$ cat src/rtl/aes_pkg.sv
// Shared types for the AES block path: block/row widths, fetch FSM states,
// and the block FIFO entry layout.
package aes_pkg;

  localparam int ROWS_PER_BLOCK = 4;
  localparam int ROW_W          = 32;
  localparam int BLOCK_W        = ROWS_PER_BLOCK * ROW_W;

  typedef logic [BLOCK_W-1:0] aes_block_t;

  typedef enum logic [1:0] {
    S_IDLE  = 2'd0,
    S_FETCH = 2'd1,
    S_DRAIN = 2'd2
  } fetch_state_e;

  // One FIFO entry: the block plus a flag marking the final block of the job.
  typedef struct packed {
    logic       last;
    aes_block_t data;
  } fifo_entry_t;

  // row0 lands in the most significant word.
  function automatic aes_block_t pack_rows(input logic [ROW_W-1:0] r0,
                                           input logic [ROW_W-1:0] r1,
                                           input logic [ROW_W-1:0] r2,
                                           input logic [ROW_W-1:0] r3);
    return {r0, r1, r2, r3};
  endfunction

endpackage

$ cat src/rtl/aes_block_fifo.sv
// Small synchronous FIFO of 128-bit blocks with a per-entry last tag.
// The head entry reads as zero whenever the FIFO is empty.
module aes_block_fifo
  import aes_pkg::*;
#(
  parameter int DEPTH = 2
) (
  input  logic                     clk,
  input  logic                     rst_n,
  input  logic                     push,
  input  fifo_entry_t              push_entry,
  input  logic                     pop,
  output fifo_entry_t              head_entry,
  output logic                     full,
  output logic                     empty,
  output logic [$clog2(DEPTH):0]   count
);

  localparam int AW = $clog2(DEPTH);
  localparam int CW = AW + 1;

  fifo_entry_t   mem [DEPTH];
  logic [AW-1:0] wr_ptr;
  logic [AW-1:0] rd_ptr;
  logic [CW-1:0] count_q;
  logic          do_push;
  logic          do_pop;

  assign full    = (count_q == CW'(DEPTH));
  assign empty   = (count_q == '0);
  assign count   = count_q;
  assign do_push = push & ~full;
  assign do_pop  = pop & ~empty;

  // NOTE: sequential state is updated with non-blocking assignments so every
  // flop samples pre-edge values regardless of process evaluation order.
  always_ff @(posedge clk) begin
    if (!rst_n) begin
      wr_ptr  <= '0;
      rd_ptr  <= '0;
      count_q <= '0;
    end else begin
      if (do_push) wr_ptr <= wr_ptr + AW'(1);
      if (do_pop)  rd_ptr <= rd_ptr + AW'(1);
      unique case ({do_push, do_pop})
        2'b10:   count_q <= count_q + CW'(1);
        2'b01:   count_q <= count_q - CW'(1);
        default: ;
      endcase
    end
  end

  // NOTE: the storage array has no reset; validity is tracked by count_q and
  // the head is masked when empty, so resetting it would only cost area.
  always_ff @(posedge clk) begin
    if (do_push) mem[wr_ptr] <= push_entry;
  end

  assign head_entry = empty ? '0 : mem[rd_ptr];

endmodule

$ cat src/rtl/aes_block_fetch.sv
// Read-side sequencer: paces the block memory read port, buffers blocks in
// a small FIFO and hands them to the AES core over valid/ready.
module aes_block_fetch
  import aes_pkg::*;
#(
  parameter int DEPTH = 2,
  parameter int CNT_W = 16
) (
  input  logic             clk,
  input  logic             rst_n,
  input  logic             start,
  input  logic [CNT_W-1:0] num_blocks,
  output logic             ren,
  input  logic [ROW_W-1:0] row0,
  input  logic [ROW_W-1:0] row1,
  input  logic [ROW_W-1:0] row2,
  input  logic [ROW_W-1:0] row3,
  output logic             blk_valid,
  input  logic             blk_ready,
  output aes_block_t       blk_data,
  output logic             blk_last,
  output logic             busy,
  output logic             done
);

  localparam int               OCC_W     = $clog2(DEPTH) + 1;
  localparam logic [OCC_W-1:0] DEPTH_OCC = OCC_W'(DEPTH);

  fetch_state_e     state_q;
  fetch_state_e     state_d;
  logic [CNT_W-1:0] num_q;
  logic [CNT_W-1:0] issued_q;
  logic [CNT_W-1:0] popped_q;
  logic             done_q;

  logic             push;
  logic             pop;
  logic             push_last;
  logic             pop_last;
  logic             fifo_full;
  logic             fifo_empty;
  logic [OCC_W-1:0] occupancy;
  fifo_entry_t      push_entry;
  fifo_entry_t      head_entry;

  // Read pacing depends only on registered state, never on blk_ready.
  assign ren  = (state_q == S_FETCH) && (occupancy < DEPTH_OCC);
  assign push = ren & ~fifo_full;

  assign push_last  = (issued_q == num_q - CNT_W'(1));
  assign push_entry = '{last: push_last, data: pack_rows(row0, row1, row2, row3)};

  assign blk_valid = ~fifo_empty;
  assign pop       = blk_valid & blk_ready;
  assign pop_last  = pop && (popped_q == num_q - CNT_W'(1));

  assign blk_data = head_entry.data;
  assign blk_last = head_entry.last;
  assign busy     = (state_q != S_IDLE);
  assign done     = done_q;

  aes_block_fifo #(
    .DEPTH (DEPTH)
  ) u_fifo (
    .clk        (clk),
    .rst_n      (rst_n),
    .push       (push),
    .push_entry (push_entry),
    .pop        (pop),
    .head_entry (head_entry),
    .full       (fifo_full),
    .empty      (fifo_empty),
    .count      (occupancy)
  );

  // NOTE: state_d gets a default before the case so no path leaves it
  // unassigned, which would otherwise infer a latch.
  always_comb begin
    state_d = state_q;
    unique case (state_q)
      S_IDLE:  if (start && (num_blocks != '0)) state_d = S_FETCH;
      S_FETCH: if (push && push_last)            state_d = S_DRAIN;
      S_DRAIN: if (pop_last)                     state_d = S_IDLE;
      default: state_d = S_IDLE;
    endcase
  end

  always_ff @(posedge clk) begin
    if (!rst_n) begin
      state_q  <= S_IDLE;
      num_q    <= '0;
      issued_q <= '0;
      popped_q <= '0;
      done_q   <= 1'b0;
    end else begin
      state_q <= state_d;
      done_q  <= 1'b0;
      if (state_q == S_IDLE) begin
        // A zero-length job completes immediately without touching memory.
        if (start) begin
          num_q    <= num_blocks;
          issued_q <= '0;
          popped_q <= '0;
          done_q   <= (num_blocks == '0);
        end
      end else begin
        if (push) issued_q <= issued_q + CNT_W'(1);
        if (pop)  popped_q <= popped_q + CNT_W'(1);
        done_q <= (state_q == S_DRAIN) && pop_last;
      end
    end
  end

endmodule

$ cat config.mk
export PLATFORM = ihp-sg13g2
export DESIGN_NAME = aes_block_fetch
export DESIGN_NICKNAME = d
export VERILOG_FILES = /design/src/rtl/aes_pkg.sv /design/src/rtl/aes_block_fifo.sv /design/src/rtl/aes_block_fetch.sv
export SDC_FILE = /design/constraint.sdc
export NUM_CORES = 1
export LEC_CHECK = 0
export BUFFER_PORTS_ARGS = -buffer_cell sg13g2_buf_2
export CORE_MARGIN = 22
export CORE_UTILIZATION = 51
export CTS_CLUSTER_SIZE = 4
export DETAILED_ROUTE_END_ITERATION = 10
export PLACE_DENSITY = 0.84
export SKIP_LAST_GASP = 1
export SLEW_MARGIN = 20
export SYNTH_ARGS = -nofsm -noshare
export SYNTH_HDL_FRONTEND = slang
export SYNTH_SLANG_ARGS = --single-unit
$ cat constraint.sdc
create_clock -name clk -period 1.4 [get_ports clk]
set_input_delay 0.21 -clock clk [delete_from_list [all_inputs] [get_ports clk]]
set_output_delay 0.21 -clock clk [all_outputs]
set_load 0.01 [all_outputs]
==> results_dict.tcl, run 1 <==
set metrics [dict create \
    status "complete, but fails checks" \
    violations "fanout limit, setup timing" \
    postPlaceCellArea_um2 34500 \
    fin_skew_ns 0.0259 \
    cts.sinks 314 \
    max-slew-margin-rel 0.875 \
    grt_max_degree 17 \
    vias 15400 \
    fin_crit_sh 1.16 \
    place_congestion 0.537 \
    htreeDepth 4 \
    drtAntennaViolNets 0 \
    setup_tns_ns -3.50 \
    r2r-start "num_q[5]$_SDFFE_PN0P_" \
    ir_drop_v 0.00970 \
    synthXorXnorAreaFrac 0.0261 \
    via_per_inst 6.35 \
    initial_utilization 0.514 \
    ys_seq_area_frac 0.541 \
    min_to "u_fifo.mem[0][66]$_DFFE_PP_" \
    syn_avg_cell_area_um2 19.2 \
    power_density_nw_per_um2 818 \
    crit_fanout 7 \
    core_area_um2 55200 \
    dr.pass1.iters 4 \
    netlist_instances 1478 \
    totalWireLength_mm 89.5 \
    drive_gt1_frac 0.306 \
    cpPeakStageDelay_ns 0.28 \
    synth_comb_area_leader "multiplexers" \
    fmaxAchievable_mhz 614 \
    grt_pass1_wl_mm 114 \
    design_area_um2 44800 \
    crit_type "reg -> reg" \
    start_kind "register" \
    rr_endpoint "u_fifo.mem[1][128]$_DFFE_PP_" \
    ys_ff_latch 314 \
    holdCritStartpoint "row1[2]" \
    yosys_warnings 1 \
    synth_compound_gate_area_share 0.0661 \
    die_w_um 280 \
    reg2reg_slack_ns -0.23 \
    path_clk_slew_ns 0.02 \
    ys_types 33 \
    wire_per_inst_um 36.9 \
    cp_slowest_cell "a221oi_1" \
    power.leakage_nw 1230 \
    drv_cap 0 \
    cts-buffers-inserted 96 \
    diodes 0 \
    cp-end-kind "register" \
    port_buffers 280 \
    final_nets 2573 \
    fin_total_pwr_mw 36.6 \
    setup_viol 77 \
    ios 281 \
    arrival_ns 1.89 \
    period_needed_ns 1.63 \
    synth-simple-area-share 0.157 \
    setup_ws_ns -0.229 \
    path_cells "nor4_2, nand4_1, buf_4, xnor2_1, a221oi_1, nor3_2, and4_2, mux2_1" \
    instances_no_fill 2425 \
    netlist_area_um2 28400 \
    rsz0062_at_grt "yes" \
    drcViolationCount 0 \
    dp_hpwl_mm 48.5 \
    worstMarginPinSlew_ns 0.314 \
    dr.first_iter.drc_count 1306 \
    area_delta_synth_final_pct 57.6 \
    fanout_violations 1 \
    tapCellCount 0 \
    grt_pass1_vias 14600 \
    synth_flop_cell "dfrbpq_1" \
    die_area_um2 78400 \
    placed_cells 2178 \
    hold_depth 2 \
    yosys-mux-area-fraction 0.167 \
    hp-class "in -> reg" \
    slew_viol_final 0 \
    track_usage 0.127 \
    die_y_um 280 \
    antenna_found_initial 0 \
    overflow 0 \
    cts_root_buf "buf_8" \
    cp.required_ns 1.66 \
    hold_viol_final 0 \
    reg2reg_depth 8 \
    cts_max_path_buffers 3 \
    cts_tree "built" \
    clock_latency_ns 0.41 \
    num_rows 62 \
]
[critical path, delay by kind of cell, from the launching register on]
kind | cells | cell delay, ns
and+or+nand+nor | 4 | 0.65
AOI/OAI and AO/OA | 1 | 0.28
muxes | 1 | 0.13
buffers and inverters | 1 | 0.14
DFF | 1 | 0.22
xor gates and xnor gates | 1 | 0.09
[cell type report]
type	count	area, um^2
flip-flops and latches	314	15400
multi-input cells	1021	12700
fillers	1605	10500
repair buffers	657	9850
clock buffers	97	4380
tie cells	314	2280
inverters	21	131
clock inverters	1	7.26
[routing by layer]
| layer | up-vias | wire length (um) | track usage |
|---|---|---|---|
| Metal2 | 7457 | 48900 | 0.350 |
| Metal5 | - | 108 | 0 |
| Metal4 | 16 | 10200 | 0.0175 |
| Metal1 | 6908 | - | - |
| Metal3 | 1023 | 30200 | 0.162 |
[state kept, by name, indices dropped and copies added, names as in the netlist, 2 cells and up, named ones only]
register,flops
issued_q,16
num_q,16
popped_q,16
state_q,2
u_fifo.count,2
u_fifo.mem,258
[per-stage QoR]
stage	utilization	setup WS [ns]	hold WS, ns
2_1_floorplan	-	-0.0523	0.299
3_3_place_gp	0.625	-0.0846	0.308
3_5_place_dp	0.625	-0.111	0.310
4_1_cts	0.762	-0.129	0.000218
5_1_grt	0.811	-0.273	-0.0253
6_report	0.811	-0.229	0.0323
[worst max-delay path by stage]
stage / from / endpoint / slack (ns) / depth (start not counted)
6_report: num_q[5]$_SDFFE_PN0P_ / u_fifo.mem[1][128]$_DFFE_PP_ / -0.23 / 8
5_1_grt: num_q[0]$_SDFFE_PN0P_ / done$_SDFF_PN0_ / -0.27 / 9
4_1_cts: num_q[0]$_SDFFE_PN0P_ / u_fifo.mem[0][128]$_DFFE_PP_ / -0.13 / 8
3_5_place_dp: num_q[3]$_SDFFE_PN0P_ / done$_SDFF_PN0_ / -0.11 / 9
3_3_place_gp: num_q[3]$_SDFFE_PN0P_ / done$_SDFF_PN0_ / -0.08 / 9
2_1_floorplan: num_q[1]$_SDFFE_PN0P_ / u_fifo.mem[0][128]$_DFFE_PP_ / -0.05 / 9
[repair_timing]
item,CTS,global route
gates resized for setup,226,260
setup buffers,19,41
hold endpoints to repair,128,14
pin swaps,46,93
endpoints found under the setup margin,161,188
hold buffers,86,12
[report_power, final]
part	internal [mW]	switching (mW)
clock	9.97	4.01
combinational	3.08	2.42
sequential	15.8	1.30
[cells by family (layout without fill, tap and decap cells)]
| group | after synthesis | count (layout) |
|---|---|---|
| mux | 261 | 261 |
| simple gates | 508 | 508 |
| compound gates | 201 | 201 |
| other cells | 1 | 314 |
| xor+xnor | 51 | 51 |
| buf+inv | 142 | 776 |
| flops | 314 | 314 |
[placed cells by master, fill, tap and decap left out, types with 27 or more instances in the layout]
master	n
a21oi_1	39
a21oi_2	123
buf_1	114
buf_16	166
buf_2	311
buf_8	56
dfrbpq_1	306
dlygate4sd3_1	98
mux2_1	261
nand2_1	144
nand2_2	28
nand2b_1	132
nand3_1	27
nor2_1	54
tiehi	314
xnor2_1	30
[Yosys cell counts, types with 11 or more instances]
master,instances,share of area
nand2b_1,147,0.047
a22oi_1,11,0.0042
o21ai_1,20,0.0064
nor4_1,13,0.0050
mux2_1,261,0.17
nand4_1,21,0.0080
buf_1,71,0.018
xor2_1,21,0.011
nor2b_1,14,0.0045
buf_2,35,0.011
inv_1,21,0.0040
and2_1,12,0.0038
nor3_1,11,0.0035
a21oi_1,162,0.052
nand2_1,172,0.044
dfrbpq_1,314,0.54
nand3_1,27,0.0086
xnor2_1,30,0.015
nor2_1,57,0.015
Note: power is estimated with default switching activity, not from simulation.
==> inputs of run 2 (changes only) <==
Settings changed: CTS_CLUSTER_DIAMETER set to 120, TNS_END_PERCENT set to 30.
==> results_dict.tcl, run 2 (synthesis gave the netlist of run 1 again) <==
set metrics [dict create \
    fin_total_pwr_mw 36.2 \
    largest_reg_flops 258 \
    clock_latency_ns 0.41 \
    min_to "u_fifo.mem[1][60]$_DFFE_PP_" \
    crit_type "reg -> reg" \
    top_register "u_fifo.mem" \
    drt-metal2-wl_mm 47.5 \
    dr.first_iter.drc_count 1432 \
    fillers 1764 \
    rsz0062_at_grt "yes" \
    wl_metal3_mm 29.4 \
    max-slew-margin-rel 0.887 \
    cts.sinks 314 \
    antenna_found_initial 0 \
    slew_viol_final 0 \
    hp-class "in -> reg" \
    track_usage 0.122 \
    hold_slack_ns 0.0272 \
    tapCellCount 0 \
    drtAntennaViolNets 0 \
    fanout_violations 1 \
    start_kind "register" \
    mostFrequentLayoutCells "tiehi, dfrbpq_1, buf_2" \
    cts_root_buf "buf_8" \
    num_rows 62 \
    cp_slowest_cell "a221oi_1" \
    place_congestion 0.538 \
    status "complete, but fails checks" \
    path_cells "buf_2, nor4_2, buf_1, nand4_1, buf_4, xnor2_1, a221oi_1, nor3_2, and4_2, mux2_1" \
    placed_cells 2182 \
    wl_metal4_mm 10.2 \
    fmaxAchievable_mhz 607 \
    area_delta_synth_final_pct 53.3 \
    period_needed_ns 1.65 \
    cts_tree "built" \
    drive_gt1_frac 0.270 \
    dr.pass1.iters 7 \
    die_y_um 280 \
    grt_pass1_vias 14100 \
    drv_cap 0 \
    die_w_um 280 \
    dp_hpwl_mm 48.9 \
    ir_drop_v 0.0157 \
    power.leakage_nw 1250 \
    vias 15200 \
    path_clk_slew_ns 0.02 \
    r2r-start "num_q[3]$_SDFFE_PN0P_" \
    setup_ws_ns -0.248 \
    hold_depth 2 \
    cp.required_ns 1.66 \
    cp-end-kind "register" \
    worstMarginPinSlew_ns 0.283 \
    htreeDepth 4 \
    crit_fanout 6 \
    rr_endpoint "u_fifo.mem[0][128]$_DFFE_PP_" \
    grt_max_degree 17 \
    fin_skew_ns 0.0313 \
    core_area_um2 55200 \
    cts-buffers-inserted 96 \
    totalWireLength_mm 87.1 \
    setup_viol 118 \
    initial_utilization 0.514 \
    reg2reg_slack_ns -0.25 \
    final_nets 2568 \
    port_buffers 280 \
    power_density_nw_per_um2 831 \
    final_common_cell "tiehi" \
    cpPeakStageDelay_ns 0.27 \
    diodes 0 \
    reg2reg_depth 10 \
    wire_per_inst_um 36.0 \
    drcViolationCount 0 \
    holdCritStartpoint "row2[28]" \
    cts_max_path_buffers 3 \
    die_area_um2 78400 \
    arrival_ns 1.91 \
    violations "fanout limit, setup timing" \
    via_per_inst 6.27 \
    overflow 0 \
    hold_viol_final 0 \
    grt_pass1_wl_mm 109 \
    fin_crit_sh 1.18 \
    instances_no_fill 2420 \
    ios 281 \
]
run 2: cell count changes in the layout (fill, tap and decap cells not counted), sizes merged:
cell / previous run / this run
dlygate4sd3: 98 / 106
buf: 656 / 643
run 2: final cells by class:
type                            instances  area (um^2)  share of cell area
Clock buffer                           97         4380               0.101
Clock inverter                          1         7.26            0.000167
Inverter                               21          116             0.00267
Multi-Input combinational cell       1021        12400               0.286
Sequential cell                       314        15400               0.353
Tie cell                              314         2280              0.0523
Timing Repair Buffer                  652         8930               0.205
run 2: how the worst max path moves through the flow:
stage | from | end | slack (ns) | cells past startpoint
floorplan | num_q[1]$_SDFFE_PN0P_ | u_fifo.mem[0][128]$_DFFE_PP_ | -0.05 | 9
global placement | num_q[1]$_SDFFE_PN0P_ | done$_SDFF_PN0_ | -0.05 | 8
detailed placement | state_q[0]$_SDFFE_PN0P_ | u_fifo.mem[0][110]$_DFFE_PP_ | -0.20 | 9
CTS | num_q[0]$_SDFFE_PN0P_ | u_fifo.mem[0][128]$_DFFE_PP_ | -0.17 | 8
global route | num_q[3]$_SDFFE_PN0P_ | u_fifo.mem[0][128]$_DFFE_PP_ | -0.31 | 10
finish | num_q[3]$_SDFFE_PN0P_ | u_fifo.mem[0][128]$_DFFE_PP_ | -0.25 | 10
run 2: timing repair:
item                                    CTS  global route
pin swaps                                12            82
hold buffers                             87            19
endpoints found under the hold margin   151            29
resized for setup                       105           228
setup buffers                            13            21
endpoints found under the setup margin  155           335
run 2: power breakdown:
group	switching (mW)	internal, mW
Combinational	2.28	2.88
Sequential	1.27	15.8
Clock	3.95	9.97
run 2: layer usage:
layer	vias up	global-route usage	part of all wire
Metal4	6	0.0106	0.12
Metal2	7271	0.341	0.55
Metal5	-	0	0.00033
Metal3	1022	0.157	0.34
Metal1	6885	-	-
run 2: worst max-delay path: cells and delay by family, from the launching register on:
kind | cells | cell delay [ns]
compound gates | 1 | 0.27
xor+xnor | 1 | 0.10
buf+inv | 3 | 0.32
flops | 1 | 0.17
mux | 1 | 0.13
simple gates | 4 | 0.53
run 2: through the flow:
step                      setup TNS (ns)  setup slack [ns]  instance area (um^2)   util
final                              -9.31            -0.248                 43500  0.788
after detailed placement           -3.40            -0.198                 34400  0.623
after floorplan                   -0.185           -0.0523                 30700      -
after CTS                         -13.71            -0.173                 41000  0.743
after global routing              -21.33            -0.314                 43500  0.788
after global placement            -0.318           -0.0531                 34400  0.622
==> inputs of run 3 (changes only) <==
Settings changed: BUFFER_PORTS_ARGS -buffer_cell sg13g2_buf_2 to -buffer_cell sg13g2_buf_1.
==> results_dict.tcl, run 3 (synthesis gave the netlist of run 1 again) <==
set metrics [dict create \
    status "complete, but fails checks" \
    violations "fanout limit, setup timing" \
    die_w_um 280 \
    ios 281 \
    postPlaceCellArea_um2 34100 \
    mostFrequentLayoutCells "buf_1, tiehi, dfrbpq_1" \
    htreeDepth 4 \
    start_kind "register" \
    fanout_violations 1 \
    arrival_ns 1.90 \
    cpPeakStageDelay_ns 0.26 \
    final_common_cell "buf_1" \
    cpLargestDelayFamily "simple AND/OR/NAND/NOR gates" \
    grt_max_degree 17 \
    place_congestion 0.529 \
    tapCellCount 0 \
    hp-class "in -> reg" \
    crit_type "reg -> reg" \
    setup_viol 94 \
    initial_utilization 0.514 \
    fmaxAchievable_mhz 612 \
    grt_pass1_wl_mm 111 \
    drive_gt1_frac 0.180 \
    hold_viol_final 0 \
    crit_fanout 4 \
    cp.required_ns 1.67 \
    top_register "u_fifo.mem" \
    totalWireLength_mm 83.9 \
    cp-end-kind "register" \
    cts-buffers-inserted 96 \
    dr.first_iter.drc_count 1429 \
    hold_slack_ns 0.0250 \
    crit_buf_inv 2 \
    crit_top_cell "or4_1" \
    grt_pass1_vias 14200 \
    cts.sinks 314 \
    drtAntennaViolNets 0 \
    dr.pass1.iters 5 \
    final_nets 2545 \
    cts_root_buf "buf_8" \
    fin_crit_sh 1.17 \
    cts_max_path_buffers 3 \
    antenna_found_initial 1 \
    path_clk_slew_ns 0.02 \
    setup_ws_ns -0.235 \
    fillers 1887 \
    drv_cap 0 \
    wire_per_inst_um 35.0 \
    rsz0062_at_grt "yes" \
    area_delta_synth_final_pct 49.6 \
    path_cells "or4_1, buf_8, or4_1, buf_1, nor2_1, nor3_1, nor4_2, nand4_1, a21oi_1" \
    die_y_um 280 \
    ir_drop_v 0.0169 \
    dp_hpwl_mm 49.2 \
    period_needed_ns 1.63 \
    cp_slowest_cell "or4_1" \
    design_area_um2 42500 \
    slew_viol_final 0 \
    drcViolationCount 0 \
    diodes 0 \
    worstMarginPinSlew_ns 0.255 \
    die_area_um2 78400 \
    core_area_um2 55200 \
    largest_reg_flops 258 \
    cts_tree "built" \
    instances_no_fill 2397 \
    placed_cells 2184 \
    power_density_nw_per_um2 844 \
    vias 15100 \
    via_per_inst 6.32 \
    max-slew-margin-rel 0.898 \
    clock_latency_ns 0.40 \
    num_rows 62 \
    fin_skew_ns 0.0146 \
    overflow 0 \
    port_buffers 280 \
    track_usage 0.123 \
    power.leakage_nw 1280 \
]
[run 3: tightest hold or removal path, delay by kind of cell]
| family | cells | cell delay (ns) |
|---|---|---|
| buffers and inverters | 1 | 0.07 |
| AO/OA/AOI/OAI | 1 | 0.05 |
| AND/OR/NAND/NOR | 1 | 0.04 |
[run 3: stage by stage]
step	util	setup slack [ns]	total power, mW	setup TNS [ns]
finish	0.770	-0.235	35.9	-5.58
global route	0.770	-0.302	36.7	-19.35
CTS	0.736	-0.170	34.8	-10.64
detailed placement	0.617	-0.145	20.7	-0.682
global placement	0.617	-0.0616	20.4	-0.254
floorplan	-	-0.0523	19.2	-0.185
[run 3: final timing paths]
path | from | endpoint | slack, ns | cells after the start
setup / recovery | num_q[0]$_SDFFE_PN0P_ | state_q[1]$_SDFFE_PN0P_ | -0.23 | 9
hold / removal | num_blocks[4] | num_q[4]$_SDFFE_PN0P_ | 0.03 | 3
setup reg to reg | num_q[0]$_SDFFE_PN0P_ | state_q[1]$_SDFFE_PN0P_ | -0.23 | 9
hold reg to reg | u_fifo.mem[1][128]$_DFFE_PP_ | u_fifo.mem[1][128]$_DFFE_PP_ | 0.31 | 1
[run 3: repair_timing]
item,in CTS,in global routing
setup endpoints to repair,138,183
resized for setup,180,185
hold endpoints to repair,75,46
hold buffers,50,29
setup buffers,15,23
pin swaps,32,62
[run 3: metal layers]
metal / share of wire / routed length [um] / track usage / vias to the layer above
Metal1: - / - / - / 6860
Metal2: 0.55 / 45800 / 0.343 / 7223
Metal3: 0.35 / 29300 / 0.158 / 1052
Metal4: 0.10 / 8750 / 0.0112 / 9
Metal5: 0.00046 / 39 / 0 / -
[run 3: area by class of cell]
cell class	instances	area (um^2)	area share
Sequential cell	314	15400	0.362
Multi-Input combinational cell	1021	12300	0.290
Tie cell	314	2280	0.0536
Timing Repair Buffer	629	8030	0.189
Inverter	21	114	0.00269
Clock inverter	1	7.26	0.000171
Clock buffer	97	4380	0.103
[run 3: where the power goes]
| part | internal (mW) | switching (mW) |
|---|---|---|
| Sequential | 15.8 | 1.23 |
| Combinational | 2.76 | 2.21 |
| Clock | 9.97 | 3.91 |
